### config.mk
export PLATFORM = ihp-sg13g2
export DESIGN_NAME = div8u4_seq
export DESIGN_NICKNAME = d
export VERILOG_FILES = /design/src/rtl/div_pkg.sv /design/src/rtl/div_step_u.sv /design/src/rtl/div8u4_seq.sv
export SDC_FILE = /design/constraint.sdc
export NUM_CORES = 1
export LEC_CHECK = 0
export BUFFER_PORTS_ARGS = -buffer_cell sg13g2_buf_2
export CORE_ASPECT_RATIO = 0.6
export CORE_MARGIN = 24
export CORE_UTILIZATION = 61
export DETAILED_ROUTE_END_ITERATION = 8
export PLACE_DENSITY_LB_ADDON = 0.12
export SYNTH_ARGS = -nofsm -noshare
export SYNTH_HDL_FRONTEND = slang
export SYNTH_SLANG_ARGS = --single-unit
### constraint.sdc
create_clock -name clk -period 2.5 [get_ports clk]
set_clock_uncertainty 0.1 [all_clocks]
set_input_delay 0.375 -clock clk [delete_from_list [all_inputs] [get_ports clk]]
set_output_delay 0.375 -clock clk [all_outputs]
set_load 0.005 [all_outputs]
### src/rtl/div_pkg.sv
// Shared types and default sizes for the sequential restoring divider.
// The divider control FSM walks IDLE -> RUN -> CHECK -> DONE.
package div_pkg;

  localparam int DW_DEF = 8;
  localparam int VW_DEF = 4;
  localparam int CNT_W  = $clog2(DW_DEF);

  typedef enum logic [1:0] {
    IDLE  = 2'd0,
    RUN   = 2'd1,
    CHECK = 2'd2,
    DONE  = 2'd3
  } state_t;

endpackage

### src/rtl/div_step_u.sv
// One combinational restoring-division step: shift a dividend bit into the
// partial remainder, and subtract the divisor when it fits.
module div_step_u #(
  parameter int VW = 4
) (
  input  logic [VW-1:0] rem,
  input  logic          bit_in,
  input  logic [VW-1:0] divisor,
  output logic [VW-1:0] rem_nxt,
  output logic          q_bit
);

  logic [VW:0] p;

  always_comb begin
    p       = {rem, bit_in};
    q_bit   = (p >= {1'b0, divisor});
    // rem < divisor on entry, so the difference always fits in VW bits
    rem_nxt = q_bit ? VW'(p - {1'b0, divisor}) : p[VW-1:0];
  end

endmodule

### src/rtl/div8u4_seq.sv
// Sequential unsigned restoring divider, one quotient bit per cycle, with a
// q*d+r self-check that raises err when the result does not reconstruct.
module div8u4_seq
  import div_pkg::*;
#(
  parameter int DW = DW_DEF,
  parameter int VW = VW_DEF
) (
  input  logic          clk,
  input  logic          rst,
  input  logic          in_valid,
  output logic          in_ready,
  input  logic [DW-1:0] dividend,
  input  logic [VW-1:0] divisor,
  output logic          out_valid,
  input  logic          out_ready,
  output logic [DW-1:0] quotient,
  output logic [VW-1:0] remainder,
  output logic          div0,
  output logic          err
);

  localparam int CW = $clog2(DW);
  localparam int PW = DW + VW;

  state_t          state, state_nxt;
  logic [CW-1:0]   cnt;
  logic [VW-1:0]   rem_r;
  logic [DW-1:0]   qsh;
  logic [DW-1:0]   dvd_r;
  logic [VW-1:0]   div_r;
  logic [VW-1:0]   rem_nxt;
  logic            q_bit;
  logic            accept;
  logic            mismatch;

  // qsh shifts dividend bits out of the top while quotient bits enter at the bottom
  div_step_u #(.VW(VW)) u_step (
    .rem     (rem_r),
    .bit_in  (qsh[DW-1]),
    .divisor (div_r),
    .rem_nxt (rem_nxt),
    .q_bit   (q_bit)
  );

  assign accept    = in_valid & in_ready;
  assign out_valid = (state == DONE);
  assign mismatch  = ((PW'(qsh) * PW'(div_r)) + PW'(rem_r)) != PW'(dvd_r);

  always_ff @(posedge clk) begin
    if (rst) state <= IDLE;
    else     state <= state_nxt;
  end

  always_comb begin
    state_nxt = state;
    in_ready  = 1'b0;
    case (state)
      IDLE: begin
        in_ready = 1'b1;
        if (in_valid) state_nxt = (divisor == '0) ? DONE : RUN;
      end
      RUN:   if (cnt == '0) state_nxt = CHECK;
      CHECK: state_nxt = DONE;
      DONE:  if (out_ready) state_nxt = IDLE;
      default: state_nxt = IDLE;
    endcase
  end

  always_ff @(posedge clk) begin
    if (rst) begin
      cnt       <= '0;
      rem_r     <= '0;
      qsh       <= '0;
      dvd_r     <= '0;
      div_r     <= '0;
      quotient  <= '0;
      remainder <= '0;
      div0      <= 1'b0;
      err       <= 1'b0;
    end else begin
      case (state)
        IDLE: begin
          if (accept) begin
            dvd_r <= dividend;
            div_r <= divisor;
            if (divisor == '0) begin
              quotient  <= '1;
              remainder <= dividend[VW-1:0];
              div0      <= 1'b1;
              err       <= 1'b0;
            end else begin
              rem_r <= '0;
              qsh   <= dividend;
              cnt   <= CW'(DW - 1);
            end
          end
        end
        RUN: begin
          rem_r <= rem_nxt;
          qsh   <= {qsh[DW-2:0], q_bit};
          cnt   <= cnt - 1'b1;
        end
        CHECK: begin
          quotient  <= qsh;
          remainder <= rem_r;
          div0      <= 1'b0;
          err       <= mismatch;
        end
        default: ;
      endcase
    end
  end

endmodule

==> results of run 1 <==
-- cells in the mapped netlist, types with 3 or more instances --
| cell | count | area, µm² |
|---|---|---|
| a21oi_1 | 52 | 472 |
| nor4_1 | 3 | 32.7 |
| nor2_1 | 53 | 385 |
| xor2_1 | 10 | 145 |
| mux2_1 | 7 | 127 |
| a221oi_1 | 6 | 87.1 |
| buf_2 | 4 | 36.3 |
| xnor2_1 | 39 | 566 |
| nand2b_1 | 11 | 99.8 |
| inv_1 | 8 | 43.5 |
| nand2_1 | 79 | 573 |
| or3_1 | 3 | 38.1 |
| nor3_1 | 25 | 227 |
| and2_1 | 17 | 154 |
| a21o_1 | 5 | 63.5 |
| buf_1 | 24 | 174 |
| or2_1 | 9 | 81.6 |
| a22oi_1 | 9 | 97.6 |
| and3_1 | 3 | 38.1 |
| nand3b_1 | 5 | 63.5 |
| buf_8 | 7 | 165 |
| nor2b_1 | 11 | 99.8 |
| nand3_1 | 5 | 45.4 |
| o21ai_1 | 25 | 227 |
| dfrbpq_1 | 43 | 2110 |
-- logic make-up after synthesis --
logic type,Yosys count,share of synthesized area (%)
xor gates and xnor gates,49,10.9
and+or+nand+nor,235,30.7
buffers and inverters,47,8.29
other,1,0.112
DFF,43,32.4
muxes,8,2.54
AOI/OAI and AO/OA,99,15.0
-- power breakdown --
group / internal, µW / switching [µW]
clock: 138 / 164
sequential: 1020 / 48.3
combinational: 163 / 239
total: 1320 / 452
-- worst max-delay path, delay by kind of cell (launching register included) --
kind | cells | cell delay [ns]
muxes | 1 | 0.29
xor gates and xnor gates | 3 | 0.40
DFF | 1 | 0.28
AOI/OAI and AO/OA | 4 | 0.55
buffers and inverters | 1 | 0.15
and+or+nand+nor | 4 | 0.42
-- layout make-up --
type | count | share of cell area, %
tie | 43 | 4.39
clock inverter | 5 | 0.382
sequential | 43 | 29.7
clock buffer | 9 | 1.84
multi-input combinational | 391 | 54.1
timing repair buffer | 78 | 9.05
inverter | 8 | 0.612
-- timing repair --
action                     CTS  global route
setup endpoints to repair    0             1
setup buffers                0             8
resized for setup            0             9
-- final timing paths --
path	cells past startpoint	endpoint	slack [ns]
setup reg to reg	13	err	0.20
hold / removal	2	cnt[2]	0.20
setup / recovery	13	err	0.20
hold reg to reg	2	cnt[2]	0.20
-- sequential cells by signal, summed over array words and instances, names as in the netlist --
name and cells:
dvd_r 8, qsh 8, quotient 8, div_r 4, rem_r 4, remainder 4, cnt 3, state 2
div0 1, err 1
-- layer usage --
layer	up-vias	wire, µm
Metal4	2	644
Metal5	-	45
Metal2	1486	6350
Metal1	1784	-
Metal3	99	6170
-- through the flow --
step | area, µm² | setup slack, ns | utilization, % | total power [µW] | instances
2_1_floorplan | 6810 | 0.362 | - | 1380 | 524
4_1_cts | 7030 | 0.0937 | 70.0 | 1770 | 569
3_3_place_gp | 6880 | 0.183 | 68.4 | 1460 | 555
5_1_grt | 7120 | 0.00934 | 70.8 | 1860 | 577
6_report | 7120 | 0.201 | 70.8 | 1770 | 577
3_5_place_dp | 6880 | 0.111 | 68.4 | 1470 | 555
==> impl_metrics.tcl, run 1 <==
set metrics [dict create \
    antenna_found_initial 0 \
    ctsHoldBuffers 0 \
    cts-htree-levels 3 \
    fill_cells 494 \
    coreArea_um2 10100 \
    leakage_uw 0.214 \
    final_layout_size_suffix_gt1_share_pct 9.88 \
    grt_pass1_vias 3445 \
    die_area_um2 23200 \
    tritoncts "built" \
    crit_chain "buf_1 > a22oi_1 > o21ai_1 > xnor2_1 > xnor2_1 > xnor2_1 > a221oi_1 > a21o_2 > nor2_2 > nor4_2 > mux4_1 > nor4_2 > nor3_2" \
    routed_wl_um 13200 \
    antenna_cells 0 \
    critPathSlowestCell "mux4_1" \
    gr-total-overflow 0 \
    layout_min_cycle_time_ns 2.30 \
    hold_path_class "reg -> reg" \
    numClockSinks 43 \
    first_iter_violations 151 \
    worstSetupStartpoint "qsh[1]" \
    synth.avg_cell_area_um2 13.5 \
    boundaryPins 32 \
    crit_arrival_ns 2.31 \
    place_congestion 0.494 \
    synthCells 482 \
    slowest_delay_ns 0.29 \
    top_usage_layer "Metal2" \
    die_w_um 181 \
    yosysWarnings 1 \
    fin_hold_ws_ns 0.204 \
    dr_total_vias 3371 \
    drv_cap 0 \
    ir_worst_vdd_mv 20.7 \
    clock.fmax_ghz 0.435 \
    worst_pin_slew_ns 0.376 \
    layout_commonest_cell "nand2_1" \
    dr.pass1.iters 4 \
    crit_path_end_kind "register" \
    metal4_usage_pct 0 \
    syn_to_final_growth_pct 9.46 \
    rsz0062_at_grt "false" \
    drv_fanout 0 \
    wire_per_inst_um 22.9 \
    r2r_start "qsh[1]" \
    gr-usage-all-layers_pct 7.88 \
    tns_ns 0 \
    layout.nets 590 \
    clk_pin_slew_ns 0.05 \
    seq_area_um2 2110 \
    slew_headroom_pct 85.0 \
    status "complete, no violations" \
    grt_pass1_wl_um 21100 \
    synth-main-ff-cell "dfrbpq_1" \
    slew_viol_final 0 \
    routed_via_density 5.84 \
    grt.metal3_usage_pct 13.5 \
    final_cell_mix "nand2_1 (79), nor2_1 (53), a21oi_1 (52), tiehi (43)" \
    clk_latency_ns 0.23 \
    grt_max_degree 9 \
    io_buffers 31 \
    netlist_area_um2 6500 \
    grt.metal2_usage_pct 18.7 \
    taps 0 \
    ys_ff_latch 43 \
    setup_viol 0 \
    hold_viol 0 \
    die-height_um 128 \
    critPathLaunchType "register" \
    drtAntennaViolNets 0 \
    power_density_nw_per_um2 249 \
    crit_type "reg -> reg" \
    root_buffer "buf_4" \
    multiInputGateArea_um2 3850 \
    clock_path_buffers 2 \
    start_util_pct 64.7 \
    drc 0 \
    seq_area_frac_synth_pct 32.4 \
    path_max_fanout 8 \
    hpwlAfterDp_um 10600 \
    min_from "cnt[2]" \
    crit_required_ns 2.52 \
    finalCritPeriodShare_pct 91.9 \
    ys_types 38 \
    std_cell_rows 20 \
    crit_top_cell "xnor2_1" \
    cts-buffers-inserted 9 \
]
(Power assumes the default switching activity.)
==> run 2: changes to the inputs <==
ABC_AREA = 1   (was default)
==> run 2 against run 1 <==
Compared with the run above: via count is 4.8% lower; routed wire length is 7.6% lower; critical path depth is 7 higher; combinational power is 72% higher; area after synthesis is 4.3% lower; synthesized cell count is 1.0% higher; utilization is 2.4 points lower; sequential cell count stayed put; total power is 23% higher; cell area is 5.5% lower; critical endpoint unchanged.
==> impl_metrics.tcl, run 2 <==
set metrics [dict create \
    status "complete, no violations" \
    final_cell_mix "nand2_1 (68), a21oi_1 (66), inv_1 (65), dfrbpq_1 (43), tiehi (43)" \
    grt_max_degree 9 \
    hpwlAfterDp_um 10100 \
    cts-buffers-inserted 9 \
    ir_worst_vdd_mv 6.40 \
    layout_commonest_cell "nand2_1" \
    layout.nets 582 \
    hold_viol 0 \
    crit_path_end_kind "register" \
    crit_cells 20 \
    ys_ff_latch 43 \
    ctsHoldBuffers 0 \
    clk_pin_slew_ns 0.05 \
    critPathSlowestCell "dfrbpq_1" \
    antenna_cells 0 \
    gr-usage-all-layers_pct 7.56 \
    layout_min_cycle_time_ns 2.28 \
    crit_top_cell "nand2_2" \
    drtAntennaViolNets 0 \
    clock_path_buffers 2 \
    die-height_um 126 \
    reg2regPathDepth 20 \
    grt.metal2_usage_pct 17.8 \
    crit_arrival_ns 2.30 \
    tritoncts "built" \
    top_usage_layer "Metal2" \
    metal4_usage_pct 0 \
    coreArea_um2 9830 \
    power_density_nw_per_um2 324 \
    std_cell_rows 20 \
    synth.avg_cell_area_um2 12.8 \
    root_buffer "buf_4" \
    critPathLaunchType "register" \
    grt_pass1_vias 3268 \
    crit_chain "buf_1 > nand2_2 > xnor2_1 > xnor2_1 > xnor2_1 > xnor2_1 > nand2_2 > nand2_2 > nor2_2 > nor2_2 > nor2b_2 > nand3_1 > a21oi_1 > nand3_1 > nor2_2 > nand2_2 > nor2_2 > nand2_2 > nand2_2 > a21oi_2" \
    r2r_start "div_r[3]" \
    clk_latency_ns 0.24 \
    routed_wl_um 12200 \
    clock.fmax_ghz 0.438 \
    drv_cap 0 \
    routed_via_density 5.64 \
    final_layout_size_suffix_gt1_share_pct 13.9 \
    slew_viol_final 0 \
    regToRegEndpoint "err" \
    gr-total-overflow 0 \
    synth-main-ff-cell "dfrbpq_1" \
    crit_type "reg -> reg" \
    synth_top_area_share_pct 33.9 \
    crit_required_ns 2.51 \
    place_area_um2 6570 \
    rsz0062_at_grt "false" \
    grt.metal3_usage_pct 13.0 \
    seq_area_frac_synth_pct 33.9 \
    taps 0 \
    fill_cells 537 \
    start_util_pct 63.2 \
    die_w_um 178 \
    hold_depth 2 \
    synth.cells.most_frequent "nand2_1 (68), a21oi_1 (66), inv_1 (60)" \
    die_area_um2 22500 \
    multiInputGateArea_um2 3400 \
    place_congestion 0.458 \
    ys_types 32 \
    synth_area_leaders "dfrbpq_1 (34%), a21oi_1 (9.6%), nand2_1 (7.9%), xnor2_1 (7.9%), o21ai_1 (6.0%)" \
    antenna_found_initial 0 \
    drc 0 \
    slowest_delay_ns 0.25 \
    drv_fanout 0 \
    synth_top_cell_by_area "dfrbpq_1" \
    yosysWarnings 1 \
    synthCells 487 \
    final_area_um2 6730 \
    yosysMostFrequentCell "nand2_1" \
    syn_to_final_growth_pct 8.17 \
    cts_setup_buffers 0 \
    seq_area_um2 2110 \
    setup_viol 0 \
    netlist_area_um2 6220 \
    critPathBufInv 1 \
    crit_family "simple AND/OR/NAND/NOR gates" \
    numClockSinks 43 \
    dr.pass1.iters 4 \
    min_from "quotient[6]" \
    worst_pin_slew_ns 0.303 \
    first_iter_violations 133 \
    wire_per_inst_um 21.5 \
    slew_headroom_pct 87.9 \
    grt_pass1_wl_um 19600 \
    io_buffers 31 \
    path_max_fanout 6 \
    largestRegisters "dvd_r (8), qsh (8), quotient (8)" \
    dr_total_vias 3208 \
    boundaryPins 32 \
    tns_ns 0 \
    worstHoldEndpoint "quotient[6]" \
    leakage_uw 0.217 \
    r2r_setup_slack_ns 0.22 \
    cts-htree-levels 3 \
    cts_resized 0 \
    hold_path_class "reg -> reg" \
    finalCritPeriodShare_pct 91.3 \
]
[run 2: tightest hold or removal path, cell delays in order, from the launching register on]
cell and delay, ns:
dfrbpq_1 0.18, inv_1 0.03, a21oi_1 0.05
[run 2: area by class of cell]
type	count	share of cell area (%)
clock inverters	5	0.405
clock buffers	9	1.94
inverters	61	4.96
repair buffers	50	6.23
flip-flops and latches	43	31.3
multi-input cells	358	50.5
tie cells	43	4.64
[run 2: worst max path at each step]
stage | endpoint | start | slack (ns)
2_1_floorplan | err | div_r[2] | 0.59
3_3_place_gp | err | div_r[3] | 0.33
3_5_place_dp | err | div_r[3] | 0.26
4_1_cts | err | div_r[3] | 0.23
5_1_grt | err | div_r[1] | 0.04
6_report | err | div_r[3] | 0.22
[run 2: stage by stage]
step	util (%)	cells	worst slack (ns)	hold slack (ns)	power [µW]
floorplan	-	529	0.594	0.175	1750
global placement	66.8	555	0.326	0.178	1850
detailed placement	66.8	555	0.264	0.182	1880
CTS	68.4	569	0.227	0.195	2180
global route	68.4	569	0.0380	0.212	2300
finish	68.4	569	0.216	0.190	2180
[run 2: power breakdown]
part	total, µW	switching, µW	internal [µW]
sequential	1190	91.5	1100
combinational	690	423	267
clock	305	167	138
[run 2: cells by family (layout without fill, tap and decap cells)]
kind of cell / after synthesis / count (layout) / share of synthesized area, %
flip-flops: 43 / 43 / 33.9
AO/OA/AOI/OAI: 117 / 117 / 17.6
buffers and inverters: 85 / 125 / 11.4
AND/OR/NAND/NOR: 202 / 202 / 27.9
XOR/XNOR: 39 / 39 / 9.10
other: 1 / 43 / 0.117
[run 2: per-layer routing]
layer / vias up / wire length (µm) / part of all wire [%]
Metal1: 1713 / - / -
Metal2: 1431 / 6220 / 51
Metal3: 62 / 5700 / 47
Metal4: 2 / 283 / 2.3
Metal5: - / 10 / 0.082
==> run 3: changes to the inputs <==
CORE_ASPECT_RATIO = 0.7   (was 0.6)
==> run 3 against run 2 <==
Compared with the run above: register-to-register slack worse by 0.03 ns; count of clock-buffer cells in the layout unchanged; largest power group unchanged; die area down 0.72%; sequential share of layout area down 0.12 points; fmax down 1.1%; largest cell class unchanged.
==> impl_metrics.tcl, run 3 (same netlist as run 2, synthesis figures left out) <==
set metrics [dict create \
    place_ws_ns 0.187 \
    routed_via_density 5.69 \
    gr-total-overflow 0 \
    grt.metal2_usage_pct 18.3 \
    hold_path_class "reg -> reg" \
    final_cell_mix "nand2_1 (68), a21oi_1 (66), inv_1 (65), tiehi (43)" \
    dr_total_vias 3262 \
    antenna_cells 0 \
    drv_fanout 0 \
    largestRegisters "dvd_r (8), qsh (8), quotient (8)" \
    r2r_setup_slack_ns 0.19 \
    leakage_uw 0.195 \
    hold_depth 2 \
    clk_latency_ns 0.23 \
    p_int_uw 1510 \
    fin_ws_ns 0.191 \
    gr-usage-all-layers_pct 7.52 \
    place_congestion 0.486 \
    fill_cells 534 \
    regToRegEndpoint "err" \
    coreArea_um2 9560 \
    numClockSinks 43 \
    grt_pass1_wl_um 19500 \
    routed_wl_um 12100 \
    crit_required_ns 2.52 \
    clkPwrFrac_pct 13.9 \
    io_buffers 31 \
    std_cell_rows 21 \
    dr.pass1.iters 4 \
    antenna_found_initial 0 \
    wire_per_inst_um 21.1 \
    grt_max_degree 9 \
    power_density_nw_per_um2 323 \
    tns_ns 0 \
    setup_viol 0 \
    layout_min_cycle_time_ns 2.31 \
    taps 0 \
    path_max_fanout 8 \
    start_util_pct 65.0 \
    clock_path_buffers 2 \
    reg2regPathDepth 20 \
    top_usage_layer "Metal2" \
    first_iter_violations 172 \
    root_buffer "buf_4" \
    ir_worst_vdd_mv 5.81 \
    boundaryPins 32 \
    worstHoldEndpoint "quotient[4]" \
    min_from "quotient[4]" \
    die_area_um2 22300 \
    cts-htree-levels 3 \
    seqPwrFrac_pct 54.0 \
    multiInputGateArea_um2 3400 \
    cts-buffers-inserted 9 \
    grt_pass1_vias 3259 \
    drv_cap 0 \
    seq_area_um2 2110 \
    finalCritPeriodShare_pct 92.4 \
    clk_pin_slew_ns 0.05 \
    status "complete, no violations" \
    hpwlAfterDp_um 10200 \
    clock.fmax_ghz 0.433 \
    tritoncts "built" \
    die-height_um 132 \
    p_sw_uw 679 \
    crit_arrival_ns 2.33 \
    die_w_um 169 \
    slew_headroom_pct 85.9 \
    crit_type "reg -> reg" \
    layout_commonest_cell "nand2_1" \
    r2r_start "div_r[2]" \
    metal4_usage_pct 0.0201 \
    critPathLaunchType "register" \
    final_layout_size_suffix_gt1_share_pct 14.0 \
    slew_viol_final 0 \
    drc 0 \
    layout.nets 586 \
    rsz0062_at_grt "false" \
    syn_to_final_growth_pct 8.66 \
    ctsHoldBuffers 0 \
    worst_pin_slew_ns 0.355 \
    combPwrFrac_pct 32.0 \
    drtAntennaViolNets 0 \
    hold_viol 0 \
    grt.metal3_usage_pct 12.4 \
    crit_path_end_kind "register" \
    switching_share_pct 31.1 \
]
-- run 3: cell count changes in the layout (fill, tap and decap cells not counted), sizes merged --
cell,change
buf,+4
-- run 3: layer usage --
metal	up-vias	routed length [µm]
Metal5	-	9
Metal4	3	505
Metal3	87	5360
Metal2	1446	6210
Metal1	1726	-
-- run 3: worst max-delay path by stage --
| stage | depth (start not counted) | from | slack [ns] | end |
|---|---|---|---|---|
| 2_1_floorplan | 19 | div_r[2] | 0.59 | err |
| 3_3_place_gp | 20 | div_r[2] | 0.26 | err |
| 3_5_place_dp | 20 | div_r[2] | 0.19 | err |
| 4_1_cts | 20 | div_r[2] | 0.17 | err |
| 5_1_grt | 20 | div_r[2] | 0.02 | err |
| 6_report | 20 | div_r[2] | 0.19 | err |
-- run 3: repair_timing --
action	CTS	global route
endpoints found under the setup margin	0	1
setup buffers	0	1
resized for setup	0	1
-- run 3: power groups by stage --
stage          logic, µW  registers [µW]  clock network, µW
2_1_floorplan        606            1150                  0
5_1_grt              787            1190                337
3_5_place_dp         691            1190                  0
3_3_place_gp         665            1190                  0
6_report             700            1180                304
4_1_cts              694            1180                313
-- run 3: area by class of cell --
cell class	count	share of cell area (%)
Multi-Input combinational cell	358	50.3
Sequential cell	43	31.2
Timing Repair Buffer	54	6.63
Inverter	61	4.94
Tie cell	43	4.62
Clock buffer	9	1.93
Clock inverter	5	0.403
-- run 3: metrics by stage --
stage | power [µW] | cells | hold WS (ns) | utilization (%) | area [µm²]
finish | 2180 | 573 | 0.191 | 70.7 | 6760
global route | 2320 | 573 | 0.213 | 70.7 | 6760
CTS | 2190 | 572 | 0.195 | 70.6 | 6750
detailed placement | 1880 | 558 | 0.183 | 68.9 | 6590
global placement | 1850 | 558 | 0.178 | 68.9 | 6590
floorplan | 1750 | 529 | 0.175 | - | 6520
-- run 3: worst max-delay path: stages, from the launching register on --
cell and delay, ns:
dfrbpq_2 0.24, buf_1 0.14, nand2_2 0.09, xnor2_1 0.13, xnor2_1 0.19, xnor2_1 0.19
buf_1 0.11, xnor2_1 0.09, nand4_1 0.15, nand2_2 0.10, nor2_2 0.05, nor2b_2 0.04
nand3_1 0.07, a21oi_1 0.08, nand3_1 0.10, nor2_2 0.07, nand2_2 0.05, nor2_2 0.06
nand2_2 0.05, nand2_2 0.03, a21oi_2 0.05
